This run uses the IHP SG13G2 PDK with a modified .lib file. The gates' delay, capacitance and power values were changed, so the results differ from those of the original IHP SG13G2. The other PDK files (.lef, .gds, wire RC) are unchanged.

### src/rtl/bluetooth_at_pkg.sv
// Shared constants for the BLE UART AT command encoder: ASCII codes, command
// codes, FSM state encodings and the AT prefix ROM.
package bluetooth_at_pkg;

    // ASCII characters used by the AT command prefix and terminator
    localparam logic [7:0] ASCII_A    = 8'h41;
    localparam logic [7:0] ASCII_B    = 8'h42;
    localparam logic [7:0] ASCII_E    = 8'h45;
    localparam logic [7:0] ASCII_L    = 8'h4C;
    localparam logic [7:0] ASCII_R    = 8'h52;
    localparam logic [7:0] ASCII_T    = 8'h54;
    localparam logic [7:0] ASCII_U    = 8'h55;
    localparam logic [7:0] ASCII_X    = 8'h58;
    localparam logic [7:0] ASCII_PLUS = 8'h2B;
    localparam logic [7:0] ASCII_EQ   = 8'h3D;
    localparam logic [7:0] ASCII_CR   = 8'h0D;
    localparam logic [7:0] ASCII_ZERO = 8'h30;

    // command_select codes
    localparam logic [1:0] CMD_INVALID = 2'd0;
    localparam logic [1:0] CMD_TX      = 2'd1;
    localparam logic [1:0] CMD_RX      = 2'd2;
    localparam logic [1:0] CMD_TX_HEX  = 2'd3;

    // FSM states
    localparam logic [1:0] ST_IDLE    = 2'd0;
    localparam logic [1:0] ST_PREFIX  = 2'd1;
    localparam logic [1:0] ST_PAYLOAD = 2'd2;
    localparam logic [1:0] ST_TERM    = 2'd3;

    // "AT+BLEUARTTX=" is 13 bytes; the RX prefix drops the '=' (12 bytes)
    localparam int unsigned PREFIX_LEN   = 13;
    localparam int unsigned PREFIX_IDX_W = 4;

    // Prefix ROM: TX and RX share everything except index 10 and the '='
    function automatic logic [7:0] prefix_byte(input logic [PREFIX_IDX_W-1:0] idx,
                                               input logic is_rx);
        case (idx)
            4'd0:    prefix_byte = ASCII_A;
            4'd1:    prefix_byte = ASCII_T;
            4'd2:    prefix_byte = ASCII_PLUS;
            4'd3:    prefix_byte = ASCII_B;
            4'd4:    prefix_byte = ASCII_L;
            4'd5:    prefix_byte = ASCII_E;
            4'd6:    prefix_byte = ASCII_U;
            4'd7:    prefix_byte = ASCII_A;
            4'd8:    prefix_byte = ASCII_R;
            4'd9:    prefix_byte = ASCII_T;
            4'd10:   prefix_byte = is_rx ? ASCII_R : ASCII_T;
            4'd11:   prefix_byte = ASCII_X;
            4'd12:   prefix_byte = ASCII_EQ;
            default: prefix_byte = 8'h00;
        endcase
    endfunction

endpackage

### src/rtl/nibble_to_ascii_hex.sv
// Combinational 4-bit value to uppercase ASCII hex digit.
//   nibble  : value 0..15
//   ascii_c : '0'..'9' (0x30..0x39) or 'A'..'F' (0x41..0x46)
module nibble_to_ascii_hex
    import bluetooth_at_pkg::*;
(
    input  logic [3:0] nibble,
    output logic [7:0] ascii_c
);

    assign ascii_c = (nibble < 4'd10) ? (ASCII_ZERO + 8'(nibble))
                                      : (ASCII_A + 8'(nibble - 4'd10));

endmodule

### src/rtl/bluetooth_at_stream_encoder.sv
// Builds Adafruit BLE UART AT commands (TX raw, RX, TX hex) and streams them
// one ASCII byte per valid/ready handshake toward the UART transmitter.
//   clk, reset_n    : clock (rising edge), async active-low reset
//   start           : request, accepted only while busy=0
//   command_select  : 1=TX raw, 2=RX, 3=TX hex, 0=invalid
//   payload_data    : payload bytes, byte 0 in [7:0] and sent first
//   payload_len     : payload byte count for TX modes (1..MAX_BYTES)
//   out_byte/out_valid/out_ready : byte stream handshake
//   busy            : command in progress
//   done            : one-cycle pulse after the CR handshake
//   error           : one-cycle pulse after a rejected request
module bluetooth_at_stream_encoder
    import bluetooth_at_pkg::*;
#(
    parameter int unsigned MAX_BYTES = 16,
    parameter int unsigned LEN_W     = $clog2(MAX_BYTES + 1)
) (
    input  logic                   clk,
    input  logic                   reset_n,
    input  logic                   start,
    input  logic [1:0]             command_select,
    input  logic [8*MAX_BYTES-1:0] payload_data,
    input  logic [LEN_W-1:0]       payload_len,
    output logic [7:0]             out_byte,
    output logic                   out_valid,
    input  logic                   out_ready,
    output logic                   busy,
    output logic                   done,
    output logic                   error
);

    logic [1:0]              state_q, state_d;
    logic [PREFIX_IDX_W-1:0] idx_q, idx_d;
    logic [LEN_W-1:0]        cnt_q, cnt_d;
    logic                    phase_q, phase_d;
    logic [1:0]              cmd_q, cmd_d;
    logic [8*MAX_BYTES-1:0]  data_q, data_d;
    logic [LEN_W-1:0]        len_q, len_d;
    logic [7:0]              out_byte_d;
    logic                    out_valid_d, busy_d, done_d, error_d;

    logic                    is_rx, is_hex, xfer, req_bad, pay_last, prefix_last;
    logic [LEN_W-1:0]        sel_cnt;
    logic                    sel_phase;
    int unsigned             sel_idx;
    logic [7:0]              sel_byte, hex_char, pay_char;

    assign is_rx  = (cmd_q == CMD_RX);
    assign is_hex = (cmd_q == CMD_TX_HEX);
    assign xfer   = out_valid & out_ready;

    // Request is rejected for an invalid code or an out-of-range TX length
    assign req_bad = (command_select == CMD_INVALID) ||
                     (((command_select == CMD_TX) || (command_select == CMD_TX_HEX)) &&
                      ((payload_len == '0) || (payload_len > LEN_W'(MAX_BYTES))));

    assign prefix_last = (idx_q == (is_rx ? PREFIX_IDX_W'(PREFIX_LEN - 2)
                                          : PREFIX_IDX_W'(PREFIX_LEN - 1)));
    assign pay_last    = (cnt_q == (len_q - LEN_W'(1))) && (!is_hex || phase_q);

    // Payload position to present after the current transfer
    always_comb begin
        sel_cnt   = cnt_q;
        sel_phase = 1'b0;
        if (state_q == ST_PREFIX) begin
            sel_cnt = '0;
        end else if (is_hex && !phase_q) begin
            sel_phase = 1'b1;
        end else begin
            sel_cnt = cnt_q + LEN_W'(1);
        end
    end

    // Clamp keeps the unused look-ahead past the last byte in range
    assign sel_idx  = (sel_cnt < LEN_W'(MAX_BYTES)) ? 32'(sel_cnt) : 32'd0;
    assign sel_byte = data_q[8*sel_idx +: 8];

    nibble_to_ascii_hex u_hex (
        .nibble  (sel_phase ? sel_byte[3:0] : sel_byte[7:4]),
        .ascii_c (hex_char)
    );

    assign pay_char = is_hex ? hex_char : sel_byte;

    // Next-state and next-output logic
    always_comb begin
        state_d     = state_q;
        idx_d       = idx_q;
        cnt_d       = cnt_q;
        phase_d     = phase_q;
        cmd_d       = cmd_q;
        data_d      = data_q;
        len_d       = len_q;
        out_byte_d  = out_byte;
        out_valid_d = out_valid;
        busy_d      = busy;
        done_d      = 1'b0;
        error_d     = 1'b0;

        case (state_q)
            ST_IDLE: begin
                if (start) begin
                    cmd_d  = command_select;
                    data_d = payload_data;
                    len_d  = payload_len;
                    if (req_bad) begin
                        error_d = 1'b1;
                    end else begin
                        state_d     = ST_PREFIX;
                        idx_d       = '0;
                        cnt_d       = '0;
                        phase_d     = 1'b0;
                        out_byte_d  = prefix_byte('0, command_select == CMD_RX);
                        out_valid_d = 1'b1;
                        busy_d      = 1'b1;
                    end
                end
            end
            ST_PREFIX: begin
                if (xfer) begin
                    if (!prefix_last) begin
                        idx_d      = idx_q + PREFIX_IDX_W'(1);
                        out_byte_d = prefix_byte(idx_q + PREFIX_IDX_W'(1), is_rx);
                    end else if (is_rx) begin
                        state_d    = ST_TERM;
                        out_byte_d = ASCII_CR;
                    end else begin
                        state_d    = ST_PAYLOAD;
                        cnt_d      = sel_cnt;
                        phase_d    = sel_phase;
                        out_byte_d = pay_char;
                    end
                end
            end
            ST_PAYLOAD: begin
                if (xfer) begin
                    if (pay_last) begin
                        state_d    = ST_TERM;
                        out_byte_d = ASCII_CR;
                    end else begin
                        cnt_d      = sel_cnt;
                        phase_d    = sel_phase;
                        out_byte_d = pay_char;
                    end
                end
            end
            ST_TERM: begin
                if (xfer) begin
                    state_d     = ST_IDLE;
                    out_byte_d  = 8'h00;
                    out_valid_d = 1'b0;
                    busy_d      = 1'b0;
                    done_d      = 1'b1;
                end
            end
            default: state_d = ST_IDLE;
        endcase
    end

    // State and output registers
    always_ff @(posedge clk or negedge reset_n) begin
        if (!reset_n) begin
            state_q   <= ST_IDLE;
            idx_q     <= '0;
            cnt_q     <= '0;
            phase_q   <= 1'b0;
            cmd_q     <= '0;
            data_q    <= '0;
            len_q     <= '0;
            out_byte  <= 8'h00;
            out_valid <= 1'b0;
            busy      <= 1'b0;
            done      <= 1'b0;
            error     <= 1'b0;
        end else begin
            state_q   <= state_d;
            idx_q     <= idx_d;
            cnt_q     <= cnt_d;
            phase_q   <= phase_d;
            cmd_q     <= cmd_d;
            data_q    <= data_d;
            len_q     <= len_d;
            out_byte  <= out_byte_d;
            out_valid <= out_valid_d;
            busy      <= busy_d;
            done      <= done_d;
            error     <= error_d;
        end
    end

endmodule

### config.mk
export PLATFORM = ihp-sg13g2
export DESIGN_NAME = bluetooth_at_stream_encoder
export DESIGN_NICKNAME = d
export VERILOG_FILES = /design/src/rtl/bluetooth_at_pkg.sv /design/src/rtl/nibble_to_ascii_hex.sv /design/src/rtl/bluetooth_at_stream_encoder.sv
export SDC_FILE = /design/constraint.sdc
export NUM_CORES = 1
export LEC_CHECK = 0
export BUFFER_PORTS_ARGS = -buffer_cell sg13g2_buf_4
export CORE_ASPECT_RATIO = 0.7
export CORE_MARGIN = 18
export CORE_UTILIZATION = 35
export CTS_CLUSTER_DIAMETER = 150
export DETAILED_ROUTE_END_ITERATION = 16
export HOLD_SLACK_MARGIN = 0.05
export LIB_FILES = /design/modified/sg13g2_stdcell_typ_1p20V_25C.lib
export MAX_ROUTING_LAYER = Metal4
export PLACE_DENSITY = 0.58
export RECOVER_POWER = 100
export SYNTH_ARGS = -nofsm -noshare
export SYNTH_HDL_FRONTEND = slang
export SYNTH_SLANG_ARGS = --single-unit
### constraint.sdc
create_clock -name clk -period 2.99 [get_ports clk]
set_input_delay 0.299 -clock clk [delete_from_list [all_inputs] [get_ports clk]]
set_output_delay 0.299 -clock clk [all_outputs]
set_load 0.05 [all_outputs]
### ihp-sg13g2_excerpts/config.mk
# Some lines of ihp-sg13g2/config.mk
# The design's config.mk overrides what is set with ?=.
export DONT_USE_CELLS += \
sg13g2_lgcp_1 \
sg13g2_sighold \
sg13g2_slgcp_1 \
sg13g2_dfrbp_2
export IO_PLACER_V ?= Metal2
export IO_PLACER_H ?= Metal3
export MIN_ROUTING_LAYER    ?= Metal2
export MAX_ROUTING_LAYER    ?= Metal5
### ihp-sg13g2_excerpts/tech.lef
# Some lines of ihp-sg13g2/lef/sg13g2_tech.lef
LAYER Metal2
  TYPE ROUTING ;
  DIRECTION VERTICAL ;
  PITCH 0.48 ;
  WIDTH 0.20 ;
END Metal2
LAYER Metal3
  TYPE ROUTING ;
  DIRECTION HORIZONTAL ;
  PITCH 0.42 ;
  WIDTH 0.20 ;
END Metal3
LAYER Metal4
  TYPE ROUTING ;
  DIRECTION VERTICAL ;
  PITCH 0.48 ;
  WIDTH 0.20 ;
END Metal4
LAYER Metal5
  TYPE ROUTING ;
  DIRECTION HORIZONTAL ;
  PITCH 0.42 ;
  WIDTH 0.20 ;
END Metal5
# Some lines of ihp-sg13g2/lef/sg13g2_stdcell.lef
SITE CoreSite
  CLASS CORE ;
  SIZE 0.48 BY 3.78 ;
END CoreSite
### ihp-sg13g2_excerpts/setRC.tcl
# Some lines of ihp-sg13g2/setRC.tcl
# kohm/um and pF/um, for estimates until the routed wires are extracted.
set_layer_rc -layer Metal2 -resistance 2.53519E-03 -capacitance 1.69121E-04
set_layer_rc -layer Metal3 -resistance 1.54329E-03 -capacitance 1.82832E-04
set_layer_rc -layer Metal4 -resistance 6.31424E-04 -capacitance 1.66454E-04
set_layer_rc -layer Metal5 -resistance 6.84051E-04 -capacitance 8.57431E-05
set_wire_rc -signal -resistance 2.07259E-03 -capacitance 1.73072E-04
set_wire_rc -clock -resistance 2.48603E-03 -capacitance 1.44812E-04
### ihp-sg13g2_excerpts/modified/cells.lib
/* Modified .lib (not the original IHP SG13G2 values) */
/* Excerpt of the modified library that the flow read. Cells: for some kinds of gate, the type with
   the most instances after synthesis of run 1. It also covers part of the worst setup path after
   synthesis of run 1. Delay tables are given for some arcs of that path, cut to the rows and
   columns near its slews and loads. Of an arc's conditions, only those that set its delay on the
   path are kept. The other tables are samples, cut to their first index points. Everything else is
   left out. */
/* /design/modified/sg13g2_stdcell_typ_1p20V_25C.lib (modified) */
library (sg13g2_stdcell_typ_1p20V_25C) {
  delay_model : table_lookup;
  capacitive_load_unit (1,pf);
  leakage_power_unit : "1pW";
  time_unit : "1ns";
  voltage_unit : "1V";
  input_threshold_pct_fall : 50;
  input_threshold_pct_rise : 50;
  nom_voltage : 1.2;
  output_threshold_pct_fall : 50;
  output_threshold_pct_rise : 50;
  slew_lower_threshold_pct_fall : 20;
  slew_lower_threshold_pct_rise : 20;
  slew_upper_threshold_pct_fall : 80;
  slew_upper_threshold_pct_rise : 80;
  power_lut_template (POWER_7x7ds1) {
    variable_1 : input_transition_time;
    variable_2 : total_output_net_capacitance;
  }
  lu_table_template (TIMING_DELAY_7x7ds1) {
    variable_1 : input_net_transition;
    variable_2 : total_output_net_capacitance;
  }
  power_lut_template (passive_POWER_7x1ds1) {
    variable_1 : input_transition_time;
  }
  cell (sg13g2_a21oi_1) {
    area : 9.072;
    cell_leakage_power : 67.5414;
    pin (Y) {
      direction : "output";
      function : "!((A1*A2)+B1)";
      max_capacitance : 0.3;
    }
    pin (A1) {
      direction : "input";
      capacitance : 0.00280295;
      rise_capacitance : 0.00277691;
      fall_capacitance : 0.00282899;
    }
    pin (A2) {
      direction : "input";
      capacitance : 0.00283603;
      rise_capacitance : 0.00287911;
      fall_capacitance : 0.00279294;
    }
    pin (B1) {
      direction : "input";
      capacitance : 0.00267681;
      rise_capacitance : 0.00274238;
      fall_capacitance : 0.00261124;
    }
  }
  cell (sg13g2_a221oi_1) {
    area : 14.5152;
    pin (Y) {
      direction : "output";
      function : "!((A1*A2)+(B1*B2)+C1)";
      max_capacitance : 0.3;
      timing () {
        related_pin : "B1";
        timing_sense : negative_unate;
        timing_type : combinational;
        when : "(A1 * !A2 * B2 * !C1)";
        cell_rise (TIMING_DELAY_7x7ds1) {
          index_1 ("0.0186, 0.0966");
          index_2 ("0.001, 0.0234");
          values ( \
            "0.116431, 0.361403", \
            "0.148968, 0.397659" \
          );
        }
      }
    }
    pin (A1) {
      direction : "input";
      capacitance : 0.00275889;
      rise_capacitance : 0.00273536;
      fall_capacitance : 0.00278242;
    }
    pin (A2) {
      direction : "input";
      capacitance : 0.0027923;
      rise_capacitance : 0.00283721;
      fall_capacitance : 0.0027474;
    }
    pin (B1) {
      direction : "input";
      capacitance : 0.00271981;
      rise_capacitance : 0.00271208;
      fall_capacitance : 0.00272755;
    }
    pin (B2) {
      direction : "input";
      capacitance : 0.00280915;
      rise_capacitance : 0.00286928;
      fall_capacitance : 0.00274902;
    }
    pin (C1) {
      direction : "input";
      capacitance : 0.00265599;
      rise_capacitance : 0.00272803;
      fall_capacitance : 0.00258394;
    }
  }
  cell (sg13g2_and2_1) {
    area : 9.072;
    cell_leakage_power : 99.0792;
    pin (X) {
      direction : "output";
      function : "(A*B)";
      max_capacitance : 0.3;
      timing () {
        related_pin : "A";
        timing_sense : positive_unate;
        timing_type : combinational;
        cell_fall (TIMING_DELAY_7x7ds1) {
          index_1 ("0.0186, 0.0966");
          index_2 ("0.001, 0.0234, 0.039");
          values ( \
            "0.0614547, 0.122405, 0.160472", \
            "0.0980319, 0.160501, 0.198722" \
          );
        }
      }
    }
    pin (A) {
      direction : "input";
      capacitance : 0.00251713;
      rise_capacitance : 0.00251893;
      fall_capacitance : 0.00251533;
    }
    pin (B) {
      direction : "input";
      capacitance : 0.00251076;
      rise_capacitance : 0.0025636;
      fall_capacitance : 0.00245791;
    }
  }
  cell (sg13g2_buf_1) {
    area : 7.2576;
    cell_leakage_power : 95.9758;
    pin (X) {
      direction : "output";
      function : "A";
      max_capacitance : 0.3;
    }
    pin (A) {
      direction : "input";
      capacitance : 0.00228602;
      rise_capacitance : 0.00231566;
      fall_capacitance : 0.00225639;
    }
  }
  cell (sg13g2_buf_8) {
    area : 23.5872;
    pin (X) {
      direction : "output";
      function : "A";
      max_capacitance : 2.4;
      timing () {
        related_pin : "A";
        timing_sense : positive_unate;
        timing_type : combinational;
        cell_fall (TIMING_DELAY_7x7ds1) {
          index_1 ("0.0186, 0.0966");
          index_2 ("0.001, 0.1872");
          values ( \
            "0.0630408, 0.128584", \
            "0.100198, 0.166951" \
          );
        }
      }
    }
    pin (A) {
      direction : "input";
      capacitance : 0.00865144;
      rise_capacitance : 0.00879594;
      fall_capacitance : 0.00850695;
    }
  }
  cell (sg13g2_dfrbpq_1) {
    area : 48.9888;
    cell_leakage_power : 245.048;
    pin (Q) {
      direction : "output";
      function : "IQ";
      max_capacitance : 0.3;
      timing () {
        related_pin : "CLK";
        timing_sense : non_unate;
        timing_type : rising_edge;
        cell_fall (TIMING_DELAY_7x7ds1) {
          index_1 ("0.0186, 0.0966");
          index_2 ("0.001, 0.0234");
          values ( \
            "0.185142, 0.250942", \
            "0.230273, 0.296224" \
          );
        }
      }
    }
    pin (CLK) {
      direction : "input";
      capacitance : 0.00188338;
      rise_capacitance : 0.00201916;
      fall_capacitance : 0.00172498;
      internal_power () {
        rise_power (passive_POWER_7x1ds1) {
          index_1 ("0.0186, 0.0966, 0.174");
          values ( \
            "0.0154655, 0.0149247, 0.0149617" \
          );
        }
      }
    }
    pin (D) {
      direction : "input";
      capacitance : 0.000965342;
      rise_capacitance : 0.00095848;
      fall_capacitance : 0.00097221;
    }
    pin (RESET_B) {
      direction : "input";
      capacitance : 0.00345893;
      rise_capacitance : 0.00346568;
      fall_capacitance : 0.0034533;
    }
    ff (IQ,IQN) {
      clear : "RESET_B'";
      clocked_on : "CLK";
      next_state : "D";
    }
  }
  cell (sg13g2_inv_1) {
    area : 5.4432;
    cell_leakage_power : 39.062;
    pin (Y) {
      direction : "output";
      function : "!(A)";
      max_capacitance : 0.3;
      timing () {
        related_pin : "A";
        timing_sense : negative_unate;
        timing_type : combinational;
        cell_rise (TIMING_DELAY_7x7ds1) {
          index_1 ("0.0186, 0.0966");
          index_2 ("0.001, 0.0234, 0.039");
          values ( \
            "0.0154235, 0.0636727, 0.0961028", \
            "0.0298751, 0.0955342, 0.129256" \
          );
        }
      }
    }
    pin (A) {
      direction : "input";
      capacitance : 0.00235131;
      rise_capacitance : 0.00239374;
      fall_capacitance : 0.00230888;
    }
  }
  cell (sg13g2_mux2_1) {
    area : 18.144;
    cell_leakage_power : 182.291;
    pin (X) {
      direction : "output";
      function : "(!S*A0)+(S*A1)";
      max_capacitance : 0.3;
      timing () {
        related_pin : "S";
        timing_sense : negative_unate;
        timing_type : combinational;
        when : "(A0 * !A1)";
        cell_fall (TIMING_DELAY_7x7ds1) {
          index_1 ("0.0186, 0.0966");
          index_2 ("0.001, 0.0234, 0.039");
          values ( \
            "0.184347, 0.27223, 0.320279", \
            "0.228749, 0.316536, 0.364747" \
          );
        }
      }
      internal_power () {
        related_pin : "S";
        rise_power (POWER_7x7ds1) {
          index_1 ("0.0186, 0.0966, 0.174");
          index_2 ("0.001, 0.0234");
          values ( \
            "0.0141598, 0.0147535", \
            "0.0140173, 0.0145809", \
            "0.0139686, 0.0144218" \
          );
        }
      }
    }
    pin (A0) {
      direction : "input";
      capacitance : 0.00266933;
      rise_capacitance : 0.00271009;
      fall_capacitance : 0.00262856;
    }
    pin (A1) {
      direction : "input";
      capacitance : 0.00276923;
      rise_capacitance : 0.00280982;
      fall_capacitance : 0.00272863;
    }
    pin (S) {
      direction : "input";
      capacitance : 0.0048483;
      rise_capacitance : 0.00489273;
      fall_capacitance : 0.00480387;
    }
  }
  cell (sg13g2_nand3_1) {
    area : 9.072;
    cell_leakage_power : 48.8235;
    pin (Y) {
      direction : "output";
      function : "!(A*B*C)";
      max_capacitance : 0.3;
      timing () {
        related_pin : "A";
        timing_sense : negative_unate;
        timing_type : combinational;
        cell_rise (TIMING_DELAY_7x7ds1) {
          index_1 ("0.0186, 0.0966, 0.174");
          index_2 ("0.001, 0.0234");
          values ( \
            "0.0235691, 0.0822362", \
            "0.0453507, 0.121779", \
            "0.0561591, 0.153201" \
          );
        }
      }
    }
    pin (A) {
      direction : "input";
      capacitance : 0.00262059;
      rise_capacitance : 0.00265332;
      fall_capacitance : 0.00258786;
    }
    pin (B) {
      direction : "input";
      capacitance : 0.00273864;
      rise_capacitance : 0.00283457;
      fall_capacitance : 0.0026427;
    }
    pin (C) {
      direction : "input";
      capacitance : 0.00271104;
      rise_capacitance : 0.00282123;
      fall_capacitance : 0.00260086;
    }
  }
  cell (sg13g2_nor2_1) {
    area : 7.2576;
    cell_leakage_power : 38.974;
    pin (Y) {
      direction : "output";
      function : "!(A+B)";
      max_capacitance : 0.3;
    }
    pin (A) {
      direction : "input";
      capacitance : 0.00304068;
      rise_capacitance : 0.00301218;
      fall_capacitance : 0.00306918;
    }
    pin (B) {
      direction : "input";
      capacitance : 0.00291906;
      rise_capacitance : 0.00299277;
      fall_capacitance : 0.00284534;
    }
  }
  cell (sg13g2_nor3_2) {
    area : 16.3296;
    pin (Y) {
      direction : "output";
      function : "!(A+B+C)";
      max_capacitance : 0.6;
      timing () {
        related_pin : "A";
        timing_sense : negative_unate;
        timing_type : combinational;
        cell_rise (TIMING_DELAY_7x7ds1) {
          index_1 ("0.0186, 0.0966, 0.174");
          index_2 ("0.001, 0.0468");
          values ( \
            "0.0844827, 0.332161", \
            "0.114817, 0.365264", \
            "0.132828, 0.391566" \
          );
        }
      }
    }
    pin (A) {
      direction : "input";
      capacitance : 0.00575969;
      rise_capacitance : 0.00569391;
      fall_capacitance : 0.00582547;
    }
    pin (B) {
      direction : "input";
      capacitance : 0.0057518;
      rise_capacitance : 0.00575015;
      fall_capacitance : 0.00575344;
    }
    pin (C) {
      direction : "input";
      capacitance : 0.00557185;
      rise_capacitance : 0.00574315;
      fall_capacitance : 0.00540054;
    }
  }
  cell (sg13g2_o21ai_1) {
    area : 9.072;
    cell_leakage_power : 100.046;
    pin (Y) {
      direction : "output";
      function : "!((A1+A2)*B1)";
      max_capacitance : 0.3;
      timing () {
        related_pin : "A1";
        timing_sense : negative_unate;
        timing_type : combinational;
        cell_rise (TIMING_DELAY_7x7ds1) {
          index_1 ("0.0186, 0.0966");
          index_2 ("0.001, 0.0234");
          values ( \
            "0.0588205, 0.196792", \
            "0.0839065, 0.225308" \
          );
        }
      }
      internal_power () {
        related_pin : "B1";
        rise_power (POWER_7x7ds1) {
          index_1 ("0.0186, 0.0966");
          index_2 ("0.001, 0.0234");
          values ( \
            "0.00271004, 0.00353186", \
            "0.00246462, 0.00315416" \
          );
        }
      }
    }
    pin (A1) {
      direction : "input";
      capacitance : 0.00266352;
      rise_capacitance : 0.0027367;
      fall_capacitance : 0.00259035;
    }
    pin (A2) {
      direction : "input";
      capacitance : 0.00263907;
      rise_capacitance : 0.00278676;
      fall_capacitance : 0.00249139;
    }
    pin (B1) {
      direction : "input";
      capacitance : 0.00253561;
      rise_capacitance : 0.0026067;
      fall_capacitance : 0.00246452;
    }
  }
  cell (sg13g2_or2_1) {
    area : 9.072;
    cell_leakage_power : 91.916;
    pin (X) {
      direction : "output";
      function : "(A+B)";
      max_capacitance : 0.3;
    }
    pin (A) {
      direction : "input";
      capacitance : 0.00190094;
      rise_capacitance : 0.00189366;
      fall_capacitance : 0.00190821;
    }
    pin (B) {
      direction : "input";
      capacitance : 0.00176878;
      rise_capacitance : 0.0018087;
      fall_capacitance : 0.00172886;
    }
  }
  cell (sg13g2_or4_1) {
    area : 14.5152;
    pin (X) {
      direction : "output";
      function : "(A+B+C+D)";
      max_capacitance : 0.3;
      timing () {
        related_pin : "A";
        timing_sense : positive_unate;
        timing_type : combinational;
        cell_fall (TIMING_DELAY_7x7ds1) {
          index_1 ("0.0186, 0.0966");
          index_2 ("0.001, 0.0234");
          values ( \
            "0.231043, 0.338882", \
            "0.263512, 0.371325" \
          );
        }
      }
    }
    pin (A) {
      direction : "input";
      capacitance : 0.00199264;
      rise_capacitance : 0.00200279;
      fall_capacitance : 0.0019825;
    }
    pin (B) {
      direction : "input";
      capacitance : 0.00192281;
      rise_capacitance : 0.00194983;
      fall_capacitance : 0.00189579;
    }
    pin (C) {
      direction : "input";
      capacitance : 0.00189758;
      rise_capacitance : 0.00193683;
      fall_capacitance : 0.00185833;
    }
    pin (D) {
      direction : "input";
      capacitance : 0.00183436;
      rise_capacitance : 0.00191466;
      fall_capacitance : 0.00175407;
    }
  }
  cell (sg13g2_xnor2_1) {
    area : 14.5152;
    cell_leakage_power : 91.5405;
    pin (Y) {
      direction : "output";
      function : "!(A^B)";
      max_capacitance : 0.3;
      timing () {
        related_pin : "A";
        timing_sense : non_unate;
        timing_type : combinational;
        cell_rise (TIMING_DELAY_7x7ds1) {
          index_1 ("0.0186, 0.0966");
          index_2 ("0.001, 0.0234");
          values ( \
            "0.041341, 0.141675", \
            "0.0622727, 0.166123" \
          );
        }
      }
    }
    pin (A) {
      direction : "input";
      capacitance : 0.0053407;
      rise_capacitance : 0.00537223;
      fall_capacitance : 0.00530917;
    }
    pin (B) {
      direction : "input";
      capacitance : 0.00483389;
      rise_capacitance : 0.00485413;
      fall_capacitance : 0.00481366;
    }
  }
}
# results with the modified .lib
# [Word level (Yosys, flattened, before mapping)]
# Index checks and enable logic that the tools add are counted.
[op_classes] shift=1 add_sub_neg=6 muxes=59 magnitude_cmp=3 n_eq_ne=31 reduce_logical=24 n_bitwise=1
[op_table] cell="$shiftx 128x9->8" count=1
[op_table] cell="$mux 8" count=10
[op_table] cell="$pmux 7 s11" count=1
[op_table] cell="$mux 5" count=10
[op_table] cell="$pmux 8 s4" count=1
[op_table] cell="$eq 4x4->1 const B" count=5
[op_table] cell="$mux 4" count=5
[op_table] cell="$ne 2x2->1 const B" count=10
[op_table] cell="$mux 1" count=18
[op_table] cell="$eq 4x3->1 const B" count=4
[op_table] cell="$pmux 5 s3" count=1
[op_table] cell="$mux 2" count=7
[op_table] cell="$eq 2x2->1 const B" count=5
[op_table] cell="$reduce_and 5->1" count=2
[op_table] cell="$add 7x8->8 const A" count=1
[op_table] cell="$eq 4x2->1 const B" count=2
[op_table] cell="$pmux 2 s4" count=1
[op_table] cell="$pmux 4 s2" count=1
[op_table] cell="$reduce_and 8->1" count=1
[op_table] cell="$add 6x4->7 const A" count=1
[op_table] cell="$reduce_and 7->1" count=1
[op_table] cell="$mux 3" count=2
[op_table] cell="$add 5x1->5 const B" count=1
[op_table] cell="$eq 5x5->1" count=1
[op_table] cell="23 further kinds" count=33
[totals] regBits=158 in_bits=139 out_inout_bits=12

# [Depth between registers and ports, before layout]
# Gate-level depths: netlist of run 1.
[logic_depth] ltp_word=16 depth_mapped=17 depth_no_buf=10

# [Cells and area by module]
# A second synthesis of run 1 with hierarchy kept.
[unflattened] cells_unflattened=821 hier_area_um2=15460.0
[by_module_without_submodules] mod="bluetooth_at_stream_encoder" cells_per_inst=808 instances=1 seq_area_each_um2=7740.2 area_per_inst_um2=15336.6
[by_module_without_submodules] mod="nibble_to_ascii_hex" cells_per_inst=13 instances=1 seq_area_each_um2=0.0 area_per_inst_um2=123.4

# [Worst setup path after synthesis of run 1]
# Ideal clock, no wire load.
[synth_timing] path_kind="flip-flop to flip-flop" start="reg cnt_q[1]" end="reg out_byte[0]" period_less_slack_ns=2.119 n_path_buf=5 t_required_ns=2.836 path_stages_with_launch=16 setup_slack_ns=0.871 arrival_time_ns=1.965 path_cell_list="dfrbpq_1 > buf_8 > and2_1 > buf_4 > a21o_1 > buf_2 > a21oi_1 > buf_4 > mux2_1 > a221oi_1 > a22oi_1 > and3_1 > or4_1 > buf_4 > and2_1 > nor3_2"
[synth_between] elab_chain_len=15 elab_cells_between_ends=21 cone_classes="add/sub (4); order compare (2); eq/ne (1); shift (1); mux (12); reduce/logical (1)"
[synth_rtl] item="start: declaration" line_no="bluetooth_at_stream_encoder.sv:34" rtl="logic [LEN_W-1:0] cnt_q, cnt_d;"
[synth_rtl] item="start signal: assignment" line_no="bluetooth_at_stream_encoder.sv:178" rtl="cnt_q <= cnt_d;"
[synth_rtl] item="$add 5x1->5" line_no="bluetooth_at_stream_encoder.sv:70" rtl="sel_cnt = cnt_q + LEN_W'(1);"
[synth_rtl] item="$mux 5" line_no="bluetooth_at_stream_encoder.sv:67" rtl="end else if (is_hex && !phase_q) begin"
[synth_rtl] item="$mux 5" line_no="bluetooth_at_stream_encoder.sv:65" rtl="if (state_q == ST_PREFIX) begin"
[synth_rtl] item="$lt 5x5->1" line_no="bluetooth_at_stream_encoder.sv:75" rtl="assign sel_idx = (sel_cnt < LEN_W'(MAX_BYTES)) ? 32'(sel_cnt) : 32'd0;"
[synth_rtl] item="$mux 5" line_no="bluetooth_at_stream_encoder.sv:75"
[synth_rtl] item="$shiftx 128x9->8" line_no="bluetooth_at_stream_encoder.sv:76" rtl="assign sel_byte = data_q[8*sel_idx +: 8];"
[synth_rtl] item="$mux 4" line_no="bluetooth_at_stream_encoder.sv:79" rtl=".nibble (sel_phase ? sel_byte[3:0] : sel_byte[7:4]),"
[synth_rtl] item="$sub 4x4->5" line_no="nibble_to_ascii_hex.sv:12" rtl=": (ASCII_A + 8'(nibble - 4'd10));"
[synth_rtl] item="$add 7x8->8" line_no="nibble_to_ascii_hex.sv:12"
[synth_rtl] item="$mux 8" line_no="nibble_to_ascii_hex.sv:11" rtl="assign ascii_c = (nibble < 4'd10) ? (ASCII_ZERO + 8'(nibble))"
[synth_rtl] item="$mux 8" line_no="bluetooth_at_stream_encoder.sv:83" rtl="assign pay_char = is_hex ? hex_char : sel_byte;"
[synth_rtl] item="$mux 8" line_no="bluetooth_at_stream_encoder.sv:124" rtl="end else if (is_rx) begin"
[synth_rtl] item="$mux 8" line_no="bluetooth_at_stream_encoder.sv:121" rtl="if (!prefix_last) begin"
[synth_rtl] item="$mux 8" line_no="bluetooth_at_stream_encoder.sv:120" rtl="if (xfer) begin"
[synth_rtl] item="$pmux 8 s4 (*)" line_no="bluetooth_at_stream_encoder.sv:100" rtl="case (state_q)"
[synth_rtl] item="end signal: assignment" line_no="bluetooth_at_stream_encoder.sv:183" rtl="out_byte <= out_byte_d;"
[synth_rtl] item="end: declaration" line_no="bluetooth_at_stream_encoder.sv:24" rtl="output logic [7:0] out_byte,"
# Every way passes the cells marked *; elsewhere a longest branch is shown, timed or not. The select of a mux whose other input is x is not followed.
# A chain may end at the register's enable or synchronous reset.

# [Final worst setup path of run 1]
[layout_timing] start="reg cmd_q[1]" end="reg out_byte[6]"
[layout_between] elab_chain_len=16 elab_cells_between_ends=28 cone_classes="add/sub (3); order compare (2); eq/ne (3); shift (1); mux (15); reduce/logical (4)"
[layout_rtl] item="start: declaration" line_no="bluetooth_at_stream_encoder.sv:36" rtl="logic [1:0] cmd_q, cmd_d;"
[layout_rtl] item="start signal: assignment" line_no="bluetooth_at_stream_encoder.sv:180" rtl="cmd_q <= cmd_d;"
[layout_rtl] item="$eq 2x2->1" line_no="bluetooth_at_stream_encoder.sv:49" rtl="assign is_hex = (cmd_q == CMD_TX_HEX);"
[layout_rtl] item="$logic_and 1x1->1" line_no="bluetooth_at_stream_encoder.sv:67"
[layout_rtl] item="$mux 5" line_no="bluetooth_at_stream_encoder.sv:67"
[layout_rtl] item="$mux 5" line_no="bluetooth_at_stream_encoder.sv:65"
[layout_rtl] item="$lt 5x5->1" line_no="bluetooth_at_stream_encoder.sv:75"
[layout_rtl] item="$mux 5" line_no="bluetooth_at_stream_encoder.sv:75"
[layout_rtl] item="$shiftx 128x9->8" line_no="bluetooth_at_stream_encoder.sv:76"
[layout_rtl] item="$mux 4" line_no="bluetooth_at_stream_encoder.sv:79"
[layout_rtl] item="$sub 4x4->5" line_no="nibble_to_ascii_hex.sv:12"
[layout_rtl] item="$add 7x8->8" line_no="nibble_to_ascii_hex.sv:12"
[layout_rtl] item="$mux 8" line_no="nibble_to_ascii_hex.sv:11"
[layout_rtl] item="$mux 8" line_no="bluetooth_at_stream_encoder.sv:83"
[layout_rtl] item="$mux 8" line_no="bluetooth_at_stream_encoder.sv:124"
[layout_rtl] item="$mux 8" line_no="bluetooth_at_stream_encoder.sv:121"
[layout_rtl] item="$mux 8" line_no="bluetooth_at_stream_encoder.sv:120"
[layout_rtl] item="$pmux 8 s4 (*)" line_no="bluetooth_at_stream_encoder.sv:100"
# Marked as above.

# [The excerpt's cells in the synthesized netlist of run 1]
[synth_cells_by_type] cell="dfrbpq_1" count=158 total_area_um2=7740.2
[synth_cells_by_type] cell="mux2_1" count=151 total_area_um2=2739.7
[synth_cells_by_type] cell="o21ai_1" count=79 total_area_um2=716.7
[synth_cells_by_type] cell="inv_1" count=48 total_area_um2=261.3
[synth_cells_by_type] cell="a21oi_1" count=41 total_area_um2=372.0
[synth_cells_by_type] cell="nor2_1" count=41 total_area_um2=297.6
[synth_cells_by_type] cell="nand3_1" count=40 total_area_um2=362.9
[synth_cells_by_type] cell="buf_1" count=37 total_area_um2=268.5
[synth_cells_by_type] cell="a221oi_1" count=30 total_area_um2=435.5
[synth_cells_by_type] cell="and2_1" count=17 total_area_um2=154.2
[synth_cells_by_type] cell="xnor2_1" count=11 total_area_um2=159.7
[synth_cells_by_type] cell="or2_1" count=11 total_area_um2=99.8
[synth_cells_by_type] cell="buf_8" count=7 total_area_um2=165.1
[synth_cells_by_type] cell="or4_1" count=6 total_area_um2=87.1
[synth_cells_by_type] cell="nor3_2" count=2 total_area_um2=32.7
[synth_cells_by_type] cell="types not in the excerpt (21)" count=203 total_area_um2=2122.4
[synth_cells_by_type] cell="all cells" count=882 total_area_um2=16015.2

# [Slew, load and delay along the worst setup path after synthesis of run 1]
# Ideal clock, no wire load.
[synth_launch] path_kind="flip-flop to flip-flop" launch_clk_at_ns=0.0000
[synth_path_arcs] cell="dfrbpq_1" pins="CLK to Q" edges="rise to fall" input_transition_ns=0.0000 fanout=1 load_pF=0.0085 cell_delay_ns=0.1964
[synth_path_arcs] cell="buf_8" pins="A to X" edges="fall to fall" input_transition_ns=0.0432 fanout=8 load_pF=0.0219 cell_delay_ns=0.0822
[synth_path_arcs] cell="and2_1" pins="B to X" edges="fall to fall" input_transition_ns=0.0246 fanout=1 load_pF=0.0036 cell_delay_ns=0.0771
[synth_path_arcs] cell="buf_4" pins="A to X" edges="fall to fall" input_transition_ns=0.0251 fanout=8 load_pF=0.0204 cell_delay_ns=0.0790
[synth_path_arcs] cell="a21o_1" pins="A2 to X" edges="fall to fall" input_transition_ns=0.0307 fanout=1 load_pF=0.0026 cell_delay_ns=0.1342
[synth_path_arcs] cell="buf_2" pins="A to X" edges="fall to fall" input_transition_ns=0.0325 fanout=5 load_pF=0.0143 cell_delay_ns=0.0854
[synth_path_arcs] cell="a21oi_1" pins="A1 to Y" edges="fall to rise" input_transition_ns=0.0353 fanout=1 load_pF=0.0039 cell_delay_ns=0.0850
[synth_path_arcs] cell="buf_4" pins="A to X" edges="rise to rise" input_transition_ns=0.0741 fanout=10 load_pF=0.0319 cell_delay_ns=0.1260
[synth_path_arcs] cell="mux2_1" pins="S to X" edges="rise to fall" input_transition_ns=0.0502 fanout=1 load_pF=0.0027 cell_delay_ns=0.2091
[synth_path_arcs] cell="a221oi_1" pins="B1 to Y" edges="fall to rise" input_transition_ns=0.0467 fanout=1 load_pF=0.0030 cell_delay_ns=0.1496
[synth_path_arcs] cell="a22oi_1" pins="B1 to Y" edges="rise to fall" input_transition_ns=0.1318 fanout=3 load_pF=0.0077 cell_delay_ns=0.1288
[synth_path_arcs] cell="and3_1" pins="A to X" edges="fall to fall" input_transition_ns=0.0990 fanout=1 load_pF=0.0020 cell_delay_ns=0.1072
[synth_path_arcs] cell="or4_1" pins="A to X" edges="fall to fall" input_transition_ns=0.0229 fanout=1 load_pF=0.0036 cell_delay_ns=0.2453
[synth_path_arcs] cell="buf_4" pins="A to X" edges="fall to fall" input_transition_ns=0.0546 fanout=4 load_pF=0.0162 cell_delay_ns=0.0903
[synth_path_arcs] cell="and2_1" pins="A to X" edges="fall to fall" input_transition_ns=0.0286 fanout=1 load_pF=0.0058 cell_delay_ns=0.0793
[synth_path_arcs] cell="nor3_2" pins="A to Y" edges="fall to rise" input_transition_ns=0.0328 fanout=1 load_pF=0.0010 cell_delay_ns=0.0898
[synth_path_end] arrival_time_ns=1.9646 t_required_ns=2.8357 setup_slack_ns=0.8711

# results with the modified .lib
==> flow_metrics.tcl, run 1 <==
set metrics [dict create \
    result_of_the_run "finished, violations left" \
    violations "max-fanout violations" \
    final_number_of_setup_violating_endpoints 0 \
    grt_pass1_vias 7927 \
    floorplan.core_area_sq_mm 0.04537 \
    cp_max_stage_delay_ps 360 \
    pin_count_of_the_biggest_net_entering_global_routing 17 \
    slew_at_the_pin_closest_to_its_max_slew_limit_ps 514.1 \
    ys.warnings.count 1 \
    groute.usage.overall_pct 12.18 \
    dp_worst_setup_slack_ps 119.6 \
    crit_top_cell "sg13g2_a221oi_1" \
    cap_viol_max_count 0 \
    placement.cell_area_sq_mm 0.01813 \
    synthCells 882 \
    clk-insertion-delay-late_ps 380 \
    detail_route.wl_per_cell_um 37.60 \
    cp.arrival_ps 3120 \
    fp-row-count 47 \
    initial_cell_density_of_the_core_pct 35.30 \
    pins_over_their_fanout_limit 1 \
    tapcell.inserted 0 \
    worst_setup_hold_path_clk_slew_ps 30 \
    relSlewSlack_pct 79.50 \
    wirelength_metal2_um 18310 \
    postLayoutCoreUtil_pct 43.19 \
    cts_num_sinks 158 \
    setup.reg_to_reg.worst_slack_ps 110 \
    globalRoutemetal4Util_pct 0.04206 \
    multi_input_area_sq_mm 0.007200 \
    cell_internal_power_dissipation_mw 9.333 \
    post_synth_instance_area_sq_mm 0.01602 \
    post-synth-top-area-cell "sg13g2_dfrbpq_1" \
    drt_first_iter_violations 418 \
    ir_worst_vdd_v 0.01025 \
    die_w_um 291.7 \
    rsz0062_at_grt "false" \
    top_usage_layer "Metal2" \
    fmax_mhz 347.2 \
    antenna_found_initial 0 \
    placed_cells_incl_taps 1060 \
    buffering_stage_count_on_the_worst_path_with_inverters_included 2 \
    timing.final.crit_share_pct 96.32 \
    worst-path-stages 12 \
    detail_route.drc_violations 0 \
    detailedPlacementHpwl_um 34290 \
    die_height_um 215.0 \
    fin_cells 1113 \
    yosys.area.top_type_share_pct 48.33 \
    design_area_sq_mm 0.01960 \
    crit_chain "nand3b_1 -> buf_1 -> xnor2_1 -> nand3_1 -> a221oi_1 -> buf_2 -> or2_1 -> a221oi_1 -> and3_1 -> or4_1 -> nor2_2 -> a21o_1" \
    fin_crit_ps 2880 \
    ys_top_cells_by_area "sg13g2_dfrbpq_1, sg13g2_mux2_1, sg13g2_o21ai_1, sg13g2_a221oi_1, sg13g2_a21oi_1" \
    cellLeakagePower_nw 1214 \
    clock_tree_skew_after_final_layout_ps 13.18 \
    startpoint "cmd_q[1]$_DFFE_PN0P_" \
    dr.pass1.iters 5 \
    finalSetupTns_ps 0 \
    post-route-worst-setup-slack_ps 110.1 \
    timing.rr.end "out_byte[6]$_DFFE_PN0P_" \
    layout.area.seq_sq_mm 0.007740 \
    clock_power_share_pct 19.1 \
    layout_commonest_cell "sg13g2_dfrbpq_1" \
    postSynthNetCount 1021 \
    cts_tree "built" \
    hold_ws_ps 105.0 \
    timing.critical_path.from_type "flip-flop" \
    power_frac_seq_pct 54.7 \
    timing.critical_path.max_delay_family "simple AND/OR/NAND/NOR gates" \
    place.gp.congestion 0.6834 \
    numCtsBuffers 49 \
    via_count 7368 \
    timing.hold.worst_path_depth 2 \
    crit_type "reg2reg" \
    timing.hold.worst.class "in2reg" \
    net-switching-power_mw 2.485 \
    vias_per_cell 6.620 \
    worstPathRequired_ps 3230 \
    metal3WireLength_um 22570 \
    timing.reg2reg.worst_path_depth 12 \
    synth.yosys.seq_area_share_pct 48.33 \
    cp-endpoint "out_byte[6]$_DFFE_PN0P_" \
    metal4_routed_length_um 967 \
    finalMaxSlewViolations 0 \
    fraction_of_power_spent_switching_nets_pct 21.02 \
    total_power_mw 11.82 \
    ys_types 36 \
    clock_tree.buffer_depth 3 \
    gr-total-overflow 0 \
    port-buffer-count 150 \
    final_net_count 1252 \
    power.combinational.fraction_pct 26.2 \
    critical_path.reg2reg.startpoint "cmd_q[1]$_DFFE_PN0P_" \
    grt_pass1_wl_um 60520 \
    crit_slowest_cell "sg13g2_nand3_1" \
    layout.cells.most_common_list "sg13g2_dfrbpq_1, sg13g2_mux2_1, sg13g2_buf_4, sg13g2_buf_1, sg13g2_o21ai_1" \
    grt_util_metal2_pct 18.01 \
    power_density_mw_per_mm2 603.1 \
    boundaryPins 151 \
    postSynthAreaPerCell_sq_um 18.16 \
    cp_capture_type "flip-flop" \
    detail-route-antenna-nets 0 \
    clock_tree.htree_level_count 5 \
    share_of_post_route_cells_with_drive_strength_above_1_pct 18.42 \
    grt.metal3_usage_pct 17.05 \
    filler_cell_count 2680 \
    hold_viol 0 \
    area_growth_pct 22.35 \
    route.final.wire_length_um 41850 \
    yosys_register_bits 158 \
    worst-path-max-fanout 8 \
    post_cts_hold_fix_bufs 0 \
    num_antenna_cells 0 \
    ctsRootBufferMaster "sg13g2_buf_8" \
    design.die.area_sq_mm 0.06270 \
]
## layout make-up
cell class / count / share of cell area (%)
Inverter: 49 / 1.370
Sequential cell: 158 / 39.50
Timing Repair Buffer: 255 / 14.64
Clock buffer: 51 / 7.750
Multi-Input combinational cell: 600 / 36.74
## registers in the layout (all words and copies together), names as in the netlist
signal	cells
cnt_q	5
error	1
cmd_q	2
state_q	2
data_q	128
done	1
len_q	5
idx_q	4
phase_q	1
out_byte	8
busy	1
## worst register-to-register path: stages, from the launching register on
cell and delay [ps]:
sg13g2_dfrbpq_1 290, sg13g2_nand3b_1 290, sg13g2_buf_1 190, sg13g2_xnor2_1 280, sg13g2_nand3_1 360, sg13g2_a221oi_1 200, sg13g2_buf_2 140, sg13g2_or2_1 90
sg13g2_a221oi_1 140, sg13g2_and3_1 150, sg13g2_or4_1 350, sg13g2_nor2_2 120, sg13g2_a21o_1 140
## metal layers
metal	part of all wire (%)	up-vias
Metal2	44	3464
Metal5	0	-
Metal4	2.3	0
Metal1	-	3721
Metal3	54	183
## logic make-up after synthesis
group / synth area share (%)
buffers and inverters: 6.752
flip-flops: 48.33
multiplexers: 17.11
AO/OA/AOI/OAI: 11.70
XOR/XNOR: 1.178
AND/OR/NAND/NOR: 14.93
## power by group through the flow
stage	Sequential (mW)	Clock (mW)	Combinational (mW)
after floorplan	6.28	0	2.41
after global placement	6.52	0	3.06
after global routing	6.58	2.36	3.30
after detailed placement	6.52	0	3.06
final	6.47	2.26	3.09
after CTS	6.50	2.25	3.09
## timing repair
| item | in CTS | in global routing |
|---|---|---|
| setup endpoints to repair | 0 | 7 |
| gates resized for setup | 0 | 1 |
| setup buffers | 0 | 2 |
## worst min-delay path by stage
stage	from	endpoint	slack, ps
2_1_floorplan	cnt_q[3]$_DFFE_PN0P_	cnt_q[3]$_DFFE_PN0P_	320
3_3_place_gp	out_byte[7]$_DFFE_PN0P_	out_byte[7]$_DFFE_PN0P_	320
3_5_place_dp	out_byte[7]$_DFFE_PN0P_	out_byte[7]$_DFFE_PN0P_	330
4_1_cts	start	error$_DFF_PN0_	80
5_1_grt	start	error$_DFF_PN0_	70
6_report	start	error$_DFF_PN0_	100
## Yosys cell counts (all sizes together)
| library cell | n |
|---|---|
| buf | 75 |
| a221oi | 30 |
| inv | 49 |
| nand4 | 12 |
| or2 | 11 |
| and2 | 17 |
| nor2 | 46 |
| mux2 | 151 |
| o21ai | 79 |
| and4 | 3 |
| nor2b | 14 |
| a22oi | 13 |
| nand2 | 36 |
| dfrbpq | 158 |
| nand2b | 19 |
| a21oi | 44 |
| nand3b | 5 |
| a21o | 13 |
| and3 | 10 |
| nor3 | 23 |
| nand3 | 40 |
| nor4 | 10 |
| or4 | 6 |
| xnor2 | 11 |
| xor2 | 2 |
| or3 | 5 |
Power figures use the tool's default switching activity.
==> run 2, diff against run 1 <==
- CELL_PAD_IN_SITES_DETAIL_PLACEMENT: not set -> 1
- CELL_PAD_IN_SITES_GLOBAL_PLACEMENT: not set -> 1
- PLACE_DENSITY: 0.58 -> 0.68
# results with the modified .lib
==> flow_metrics.tcl, run 2 (synthesis gave the netlist of run 1 again) <==
set metrics [dict create \
    timing.reg2reg.worst_path_depth 11 \
    crit_type "reg2reg" \
    metal3WireLength_um 23290 \
    detailedPlacementHpwl_um 35230 \
    num_antenna_cells 0 \
    clock_power_share_pct 18.9 \
    worst-path-max-fanout 8 \
    die_w_um 291.7 \
    detail_route.drc_violations 0 \
    fin_crit_ps 2826 \
    metal4_routed_length_um 626 \
    biggestRegsByFlops "data_q x128, out_byte x8" \
    dr.pass1.iters 4 \
    crit_top_cell "sg13g2_a221oi_1" \
    power_frac_seq_pct 54.7 \
    worstPathRequired_ps 3230 \
    post-route-worst-setup-slack_ps 164.4 \
    wirelength_metal2_um 19010 \
    antenna_found_initial 0 \
    port-buffer-count 150 \
    grt_pass1_vias 8281 \
    power_density_mw_per_mm2 605.3 \
    hp-start "payload_data[66]" \
    net-switching-power_mw 2.481 \
    largest_register_ff_count 128 \
    grt_pass1_wl_um 63230 \
    ir_worst_vdd_v 0.003562 \
    rsz0062_at_grt "false" \
    crit_chain "buf_1 -> inv_1 -> xnor2_1 -> nand3_1 -> a221oi_1 -> or2_1 -> a221oi_1 -> and3_1 -> or4_1 -> nor2_1 -> a21o_1" \
    clock_tree_skew_after_final_layout_ps 11.53 \
    drt_first_iter_violations 351 \
    route.final.wire_length_um 42920 \
    boundaryPins 151 \
    area_growth_pct 21.97 \
    cts_tree "built" \
    relSlewSlack_pct 80.88 \
    critical_path.reg2reg.startpoint "cnt_q[0]$_DFFE_PN0P_" \
    cellLeakagePower_nw 1149 \
    layout.cells.most_common_list "sg13g2_dfrbpq_1, sg13g2_mux2_1, sg13g2_buf_4, sg13g2_buf_1, sg13g2_o21ai_1" \
    cap_viol_max_count 0 \
    cts_num_sinks 158 \
    power.combinational.fraction_pct 26.4 \
    tapcell.inserted 0 \
    groute.usage.overall_pct 12.60 \
    dp_worst_setup_slack_ps 196.7 \
    timing.rr.end "out_byte[6]$_DFFE_PN0P_" \
    fp-row-count 47 \
    clock_tree.buffer_depth 3 \
    layout_commonest_cell "sg13g2_dfrbpq_1" \
    worst_setup_hold_path_clk_slew_ps 30 \
    setup.reg_to_reg.worst_slack_ps 160 \
    detail_route.wl_per_cell_um 38.77 \
    pin_count_of_the_biggest_net_entering_global_routing 17 \
    vias_per_cell 6.660 \
    holdPathEnd "data_q[66]$_DFFE_PN0P_" \
    cp.arrival_ps 3060 \
    timing.critical_path.from_type "flip-flop" \
    result_of_the_run "finished, violations left" \
    slew_at_the_pin_closest_to_its_max_slew_limit_ps 479.4 \
    initial_cell_density_of_the_core_pct 35.30 \
    numCtsBuffers 49 \
    clk-insertion-delay-late_ps 380 \
    pins_over_their_fanout_limit 1 \
    finalSetupTns_ps 0 \
    fmax_mhz 353.9 \
    cp_max_stage_delay_ps 330 \
    timing.hold.worst_path_depth 2 \
    die_height_um 215.0 \
    ctsRootBufferMaster "sg13g2_buf_8" \
    violations "max-fanout violations" \
    clock_tree.htree_level_count 5 \
    detail-route-antenna-nets 0 \
    floorplan.core_area_sq_mm 0.04537 \
    final_number_of_setup_violating_endpoints 0 \
    fraction_of_power_spent_switching_nets_pct 20.99 \
    finalMaxSlewViolations 0 \
    cell_internal_power_dissipation_mw 9.342 \
    place.gp.congestion 0.6743 \
    via_count 7373 \
    share_of_post_route_cells_with_drive_strength_above_1_pct 18.25 \
    timing.hold.worst.class "in2reg" \
    register_with_the_highest_flop_count "data_q" \
    gr-total-overflow 0 \
    crit_slowest_cell "sg13g2_nand3_1" \
    design.die.area_sq_mm 0.06270 \
    cp_capture_type "flip-flop" \
    timing.final.crit_share_pct 94.50 \
    hold_viol 0 \
    final_net_count 1246 \
]
[run 2: worst max path at each step]
| stage | start | to | slack, ps |
|---|---|---|---|
| detailed placement | cmd_q[1]$_DFFE_PN0P_ | out_byte[1]$_DFFE_PN0P_ | 200 |
| global route | phase_q$_DFFE_PN0P_ | out_byte[1]$_DFFE_PN0P_ | 40 |
| CTS | cmd_q[1]$_DFFE_PN0P_ | out_byte[1]$_DFFE_PN0P_ | 170 |
| finish | cnt_q[0]$_DFFE_PN0P_ | out_byte[6]$_DFFE_PN0P_ | 160 |
| global placement | cmd_q[1]$_DFFE_PN0P_ | out_byte[6]$_DFFE_PN0P_ | 310 |
| floorplan | cnt_q[1]$_DFFE_PN0P_ | out_byte[0]$_DFFE_PN0P_ | 870 |
[run 2: final cells by class]
| type | instances | area [sq um] |
|---|---|---|
| fillers | 3015 | 25830 |
| flip-flops and latches | 158 | 7740 |
| multi-input cells | 600 | 7183 |
| repair buffers | 249 | 2823 |
| clock buffers | 51 | 1519 |
| inverters | 49 | 268.5 |
[run 2: timing repair]
item,CTS,global route
setup buffers,0,4
hold buffers,0,1
resized for setup,0,0
setup endpoints to repair,0,4
endpoints found under the hold margin,0,1
[run 2: critical path, delay by kind of cell (launching register included)]
kind                   cells  cell delay (ps)
AND/OR/NAND/NOR            5             1110
buffers and inverters      2              370
flip-flops                 1              320
AO/OA/AOI/OAI              3              600
XOR/XNOR                   1              270
[run 2: through the flow]
step | cell area [sq um] | total power, mW | hold slack, ps | util [%] | cells
finish | 19530 | 11.82 | 157.1 | 43.06 | 1107
global route | 19530 | 12.28 | 101.7 | 43.06 | 1107
CTS | 19590 | 11.87 | 68.74 | 43.17 | 1102
detailed placement | 18070 | 9.617 | 333.2 | 39.83 | 1051
global placement | 18070 | 9.598 | 327.0 | 39.83 | 1051
floorplan | 16020 | 8.692 | 324.2 | - | 882
[run 2: layer usage]
layer / vias up / track usage (%) / share of wire, %
Metal1: 3711 / - / -
Metal2: 3533 / 18.62 / 44
Metal3: 129 / 17.67 / 54
Metal4: 0 / 0.01402 / 1.5
Metal5: - / - / 0
[run 2: power groups by stage]
stage | Sequential (mW) | Clock [mW] | Combinational [mW]
final | 6.46 | 2.24 | 3.12
after detailed placement | 6.51 | 0 | 3.11
after global routing | 6.57 | 2.36 | 3.35
after global placement | 6.51 | 0 | 3.09
after floorplan | 6.28 | 0 | 2.41
after CTS | 6.49 | 2.25 | 3.13
==> run 3, diff against run 2 <==
--- a/config.mk
+++ b/config.mk
@@ -14,8 +14,7 @@
 export CTS_CLUSTER_DIAMETER = 150
 export DETAILED_ROUTE_END_ITERATION = 16
-export HOLD_SLACK_MARGIN = 0.05
 export LIB_FILES = /design/modified/sg13g2_stdcell_typ_1p20V_25C.lib
 export MAX_ROUTING_LAYER = Metal4
-export PLACE_DENSITY = 0.68
+export PLACE_DENSITY = 0.71
 export RECOVER_POWER = 100
 export SYNTH_ARGS = -nofsm -noshare
==> constraint.sdc (replaced) <==
create_clock -name clk -period 2.5 [get_ports clk]
set_input_delay 0.5 -clock clk [delete_from_list [all_inputs] [get_ports clk]]
set_output_delay 0.5 -clock clk [all_outputs]
set_load 0.05 [all_outputs]
# results with the modified .lib
==> flow_metrics.tcl, run 3 (synthesis gave the netlist of run 1 again) <==
set metrics [dict create \
    result_of_the_run "finished, violations left" \
    violations "max-fanout violations, negative setup slack" \
    drt_first_iter_violations 399 \
    floorplan.core_area_sq_mm 0.04537 \
    clock_tree.buffer_depth 3 \
    gr-total-overflow 0 \
    ctsRootBufferMaster "sg13g2_buf_8" \
    clock_tree.htree_level_count 5 \
    slew_at_the_pin_closest_to_its_max_slew_limit_ps 318.5 \
    numCtsBuffers 49 \
    place.gp.congestion 0.6611 \
    hold_viol 0 \
    relSlewSlack_pct 87.30 \
    timing.critical_path.from_type "flip-flop" \
    worstPathRequired_ps 2700 \
    fp-row-count 47 \
    cellLeakagePower_nw 1105 \
    ir_worst_vdd_v 0.009792 \
    largest_register_ff_count 128 \
    area_growth_pct 27.98 \
    route.final.wire_length_um 45610 \
    final_number_of_setup_violating_endpoints 2 \
    worst-path-max-fanout 6 \
    fin_cells 1208 \
    layout.cells.most_common_list "sg13g2_buf_1, sg13g2_dfrbpq_1, sg13g2_mux2_1, sg13g2_buf_4, sg13g2_o21ai_1" \
    final_net_count 1347 \
    fin_crit_ps 2523 \
    tapcell.inserted 0 \
    grt_pass1_vias 8625 \
    detail_route.wl_per_cell_um 37.75 \
    pin_count_of_the_biggest_net_entering_global_routing 17 \
    timing.hold.worst_path_depth 2 \
    clk-insertion-delay-late_ps 370 \
    cts_tree "built" \
    grt_pass1_wl_um 66290 \
    die_height_um 215.0 \
    biggestRegsByFlops "data_q x128, out_byte x8" \
    detailedPlacementHpwl_um 36970 \
    cp.arrival_ps 2720 \
    timing.hold.worst.class "in2reg" \
    power_density_mw_per_mm2 707.4 \
    finalMaxSlewViolations 0 \
    wirelength_metal2_um 20820 \
    layout_commonest_cell "sg13g2_buf_1" \
    port-buffer-count 150 \
    post_cts_hold_fix_bufs 0 \
    clock_tree_skew_after_final_layout_ps 8.153 \
    detail-route-antenna-nets 0 \
    cp_capture_type "flip-flop" \
    timing.reg2reg.worst_path_depth 13 \
    groute.usage.overall_pct 13.15 \
    metal4_routed_length_um 929 \
    design_area_sq_mm 0.02050 \
    crit_type "reg2reg" \
    timing.final.crit_share_pct 100.9 \
    share_of_post_route_cells_with_drive_strength_above_1_pct 20.94 \
    fmax_mhz 396.3 \
    register_with_the_highest_flop_count "data_q" \
    cts_num_sinks 158 \
    vias_per_cell 6.476 \
    die_w_um 291.7 \
    pins_over_their_fanout_limit 1 \
    detail_route.drc_violations 0 \
    boundaryPins 151 \
    placement.cell_area_sq_mm 0.01875 \
    worst_setup_hold_path_clk_slew_ps 30 \
    placed_cells_incl_taps 1126 \
    metal3WireLength_um 23860 \
    dr.pass1.iters 4 \
    cap_viol_max_count 0 \
    post-route-worst-setup-slack_ps -23.12 \
    num_antenna_cells 0 \
    design.die.area_sq_mm 0.06270 \
    postLayoutCoreUtil_pct 45.18 \
    via_count 7823 \
    initial_cell_density_of_the_core_pct 35.30 \
    antenna_found_initial 0 \
]
-- run 3: cell types whose count changed in the layout (fill, tap and decap cells not counted), moves of 3 or more --
cell,previous run,this run
sg13g2_a21oi_1,41,38
sg13g2_nand2_2,0,4
sg13g2_a21oi_2,3,6
sg13g2_buf_8,33,37
sg13g2_buf_2,3,25
sg13g2_buf_1,109,180
sg13g2_nor3_2,1,5
sg13g2_nor3_1,22,18
sg13g2_nand2_1,36,32
sg13g2_buf_4,138,143
-- run 3: power by group --
| part | total (mW) | switching, mW | internal [mW] |
|---|---|---|---|
| clock | 2.70 | 0.792 | 1.90 |
| sequential | 7.74 | 0.612 | 7.13 |
| combinational | 4.06 | 1.75 | 2.32 |
-- run 3: metrics by stage --
| step | power (mW) | TNS [ps] | setup WS (ps) | hold WS, ps |
|---|---|---|---|---|
| floorplan | 10.40 | 0 | 381.1 | 324.2 |
| detailed placement | 11.69 | 0 | 30.34 | 311.9 |
| global placement | 11.62 | 0 | 73.15 | 306.7 |
| global route | 15.04 | -348.8 | -91.55 | 275.9 |
| CTS | 14.41 | 0 | 12.28 | 283.1 |
| finish | 14.50 | -26.67 | -23.12 | 303.7 |
-- run 3: final cells by class --
type	count	area (sq um)
Timing Repair Buffer	350	3689
Fill cell	3032	24870
Inverter	49	268.5
Multi-Input combinational cell	600	7278
Clock buffer	51	1519
Sequential cell	158	7744
-- run 3: final timing paths --
kind	from	end	slack, ps
setup reg to reg	phase_q$_DFFE_PN0P_	out_byte[2]$_DFFE_PN0P_	-20
max in group asynchronous	reset_n	data_q[40]$_DFFE_PN0P_	1260
min in group asynchronous	reset_n	data_q[70]$_DFFE_PN0P_	380
setup / recovery	phase_q$_DFFE_PN0P_	out_byte[2]$_DFFE_PN0P_	-20
hold / removal	start	error$_DFF_PN0_	300
hold reg to reg	out_byte[7]$_DFFE_PN0P_	out_byte[7]$_DFFE_PN0P_	310
-- run 3: metal layers --
| metal | vias to the layer above | GRT usage [%] | share of wire, % |
|---|---|---|---|
| Metal5 | - | - | 0 |
| Metal4 | 0 | 0.03505 | 2.0 |
| Metal3 | 149 | 17.99 | 52 |
| Metal1 | 3919 | - | - |
| Metal2 | 3755 | 19.99 | 46 |
-- run 3: timing repair --
action / CTS / global route
hold endpoints to repair: 0 / 0
setup buffers: 0 / 31
gates resized for setup: 0 / 26
endpoints found under the setup margin: 0 / 7
-- run 3: critical path, cell delays in order (launching register included) --
cell             delay [ps]
sg13g2_dfrbpq_2         220
sg13g2_nand3b_1         190
sg13g2_buf_2            160
sg13g2_buf_8             90
sg13g2_and2_1            90
sg13g2_or4_1            250
sg13g2_a22oi_1          170
sg13g2_a221oi_1         210
sg13g2_a22oi_1          190
sg13g2_buf_2            130
sg13g2_nand2_2           60
sg13g2_a221oi_1         290
sg13g2_a21o_1           230
sg13g2_a221oi_1          80
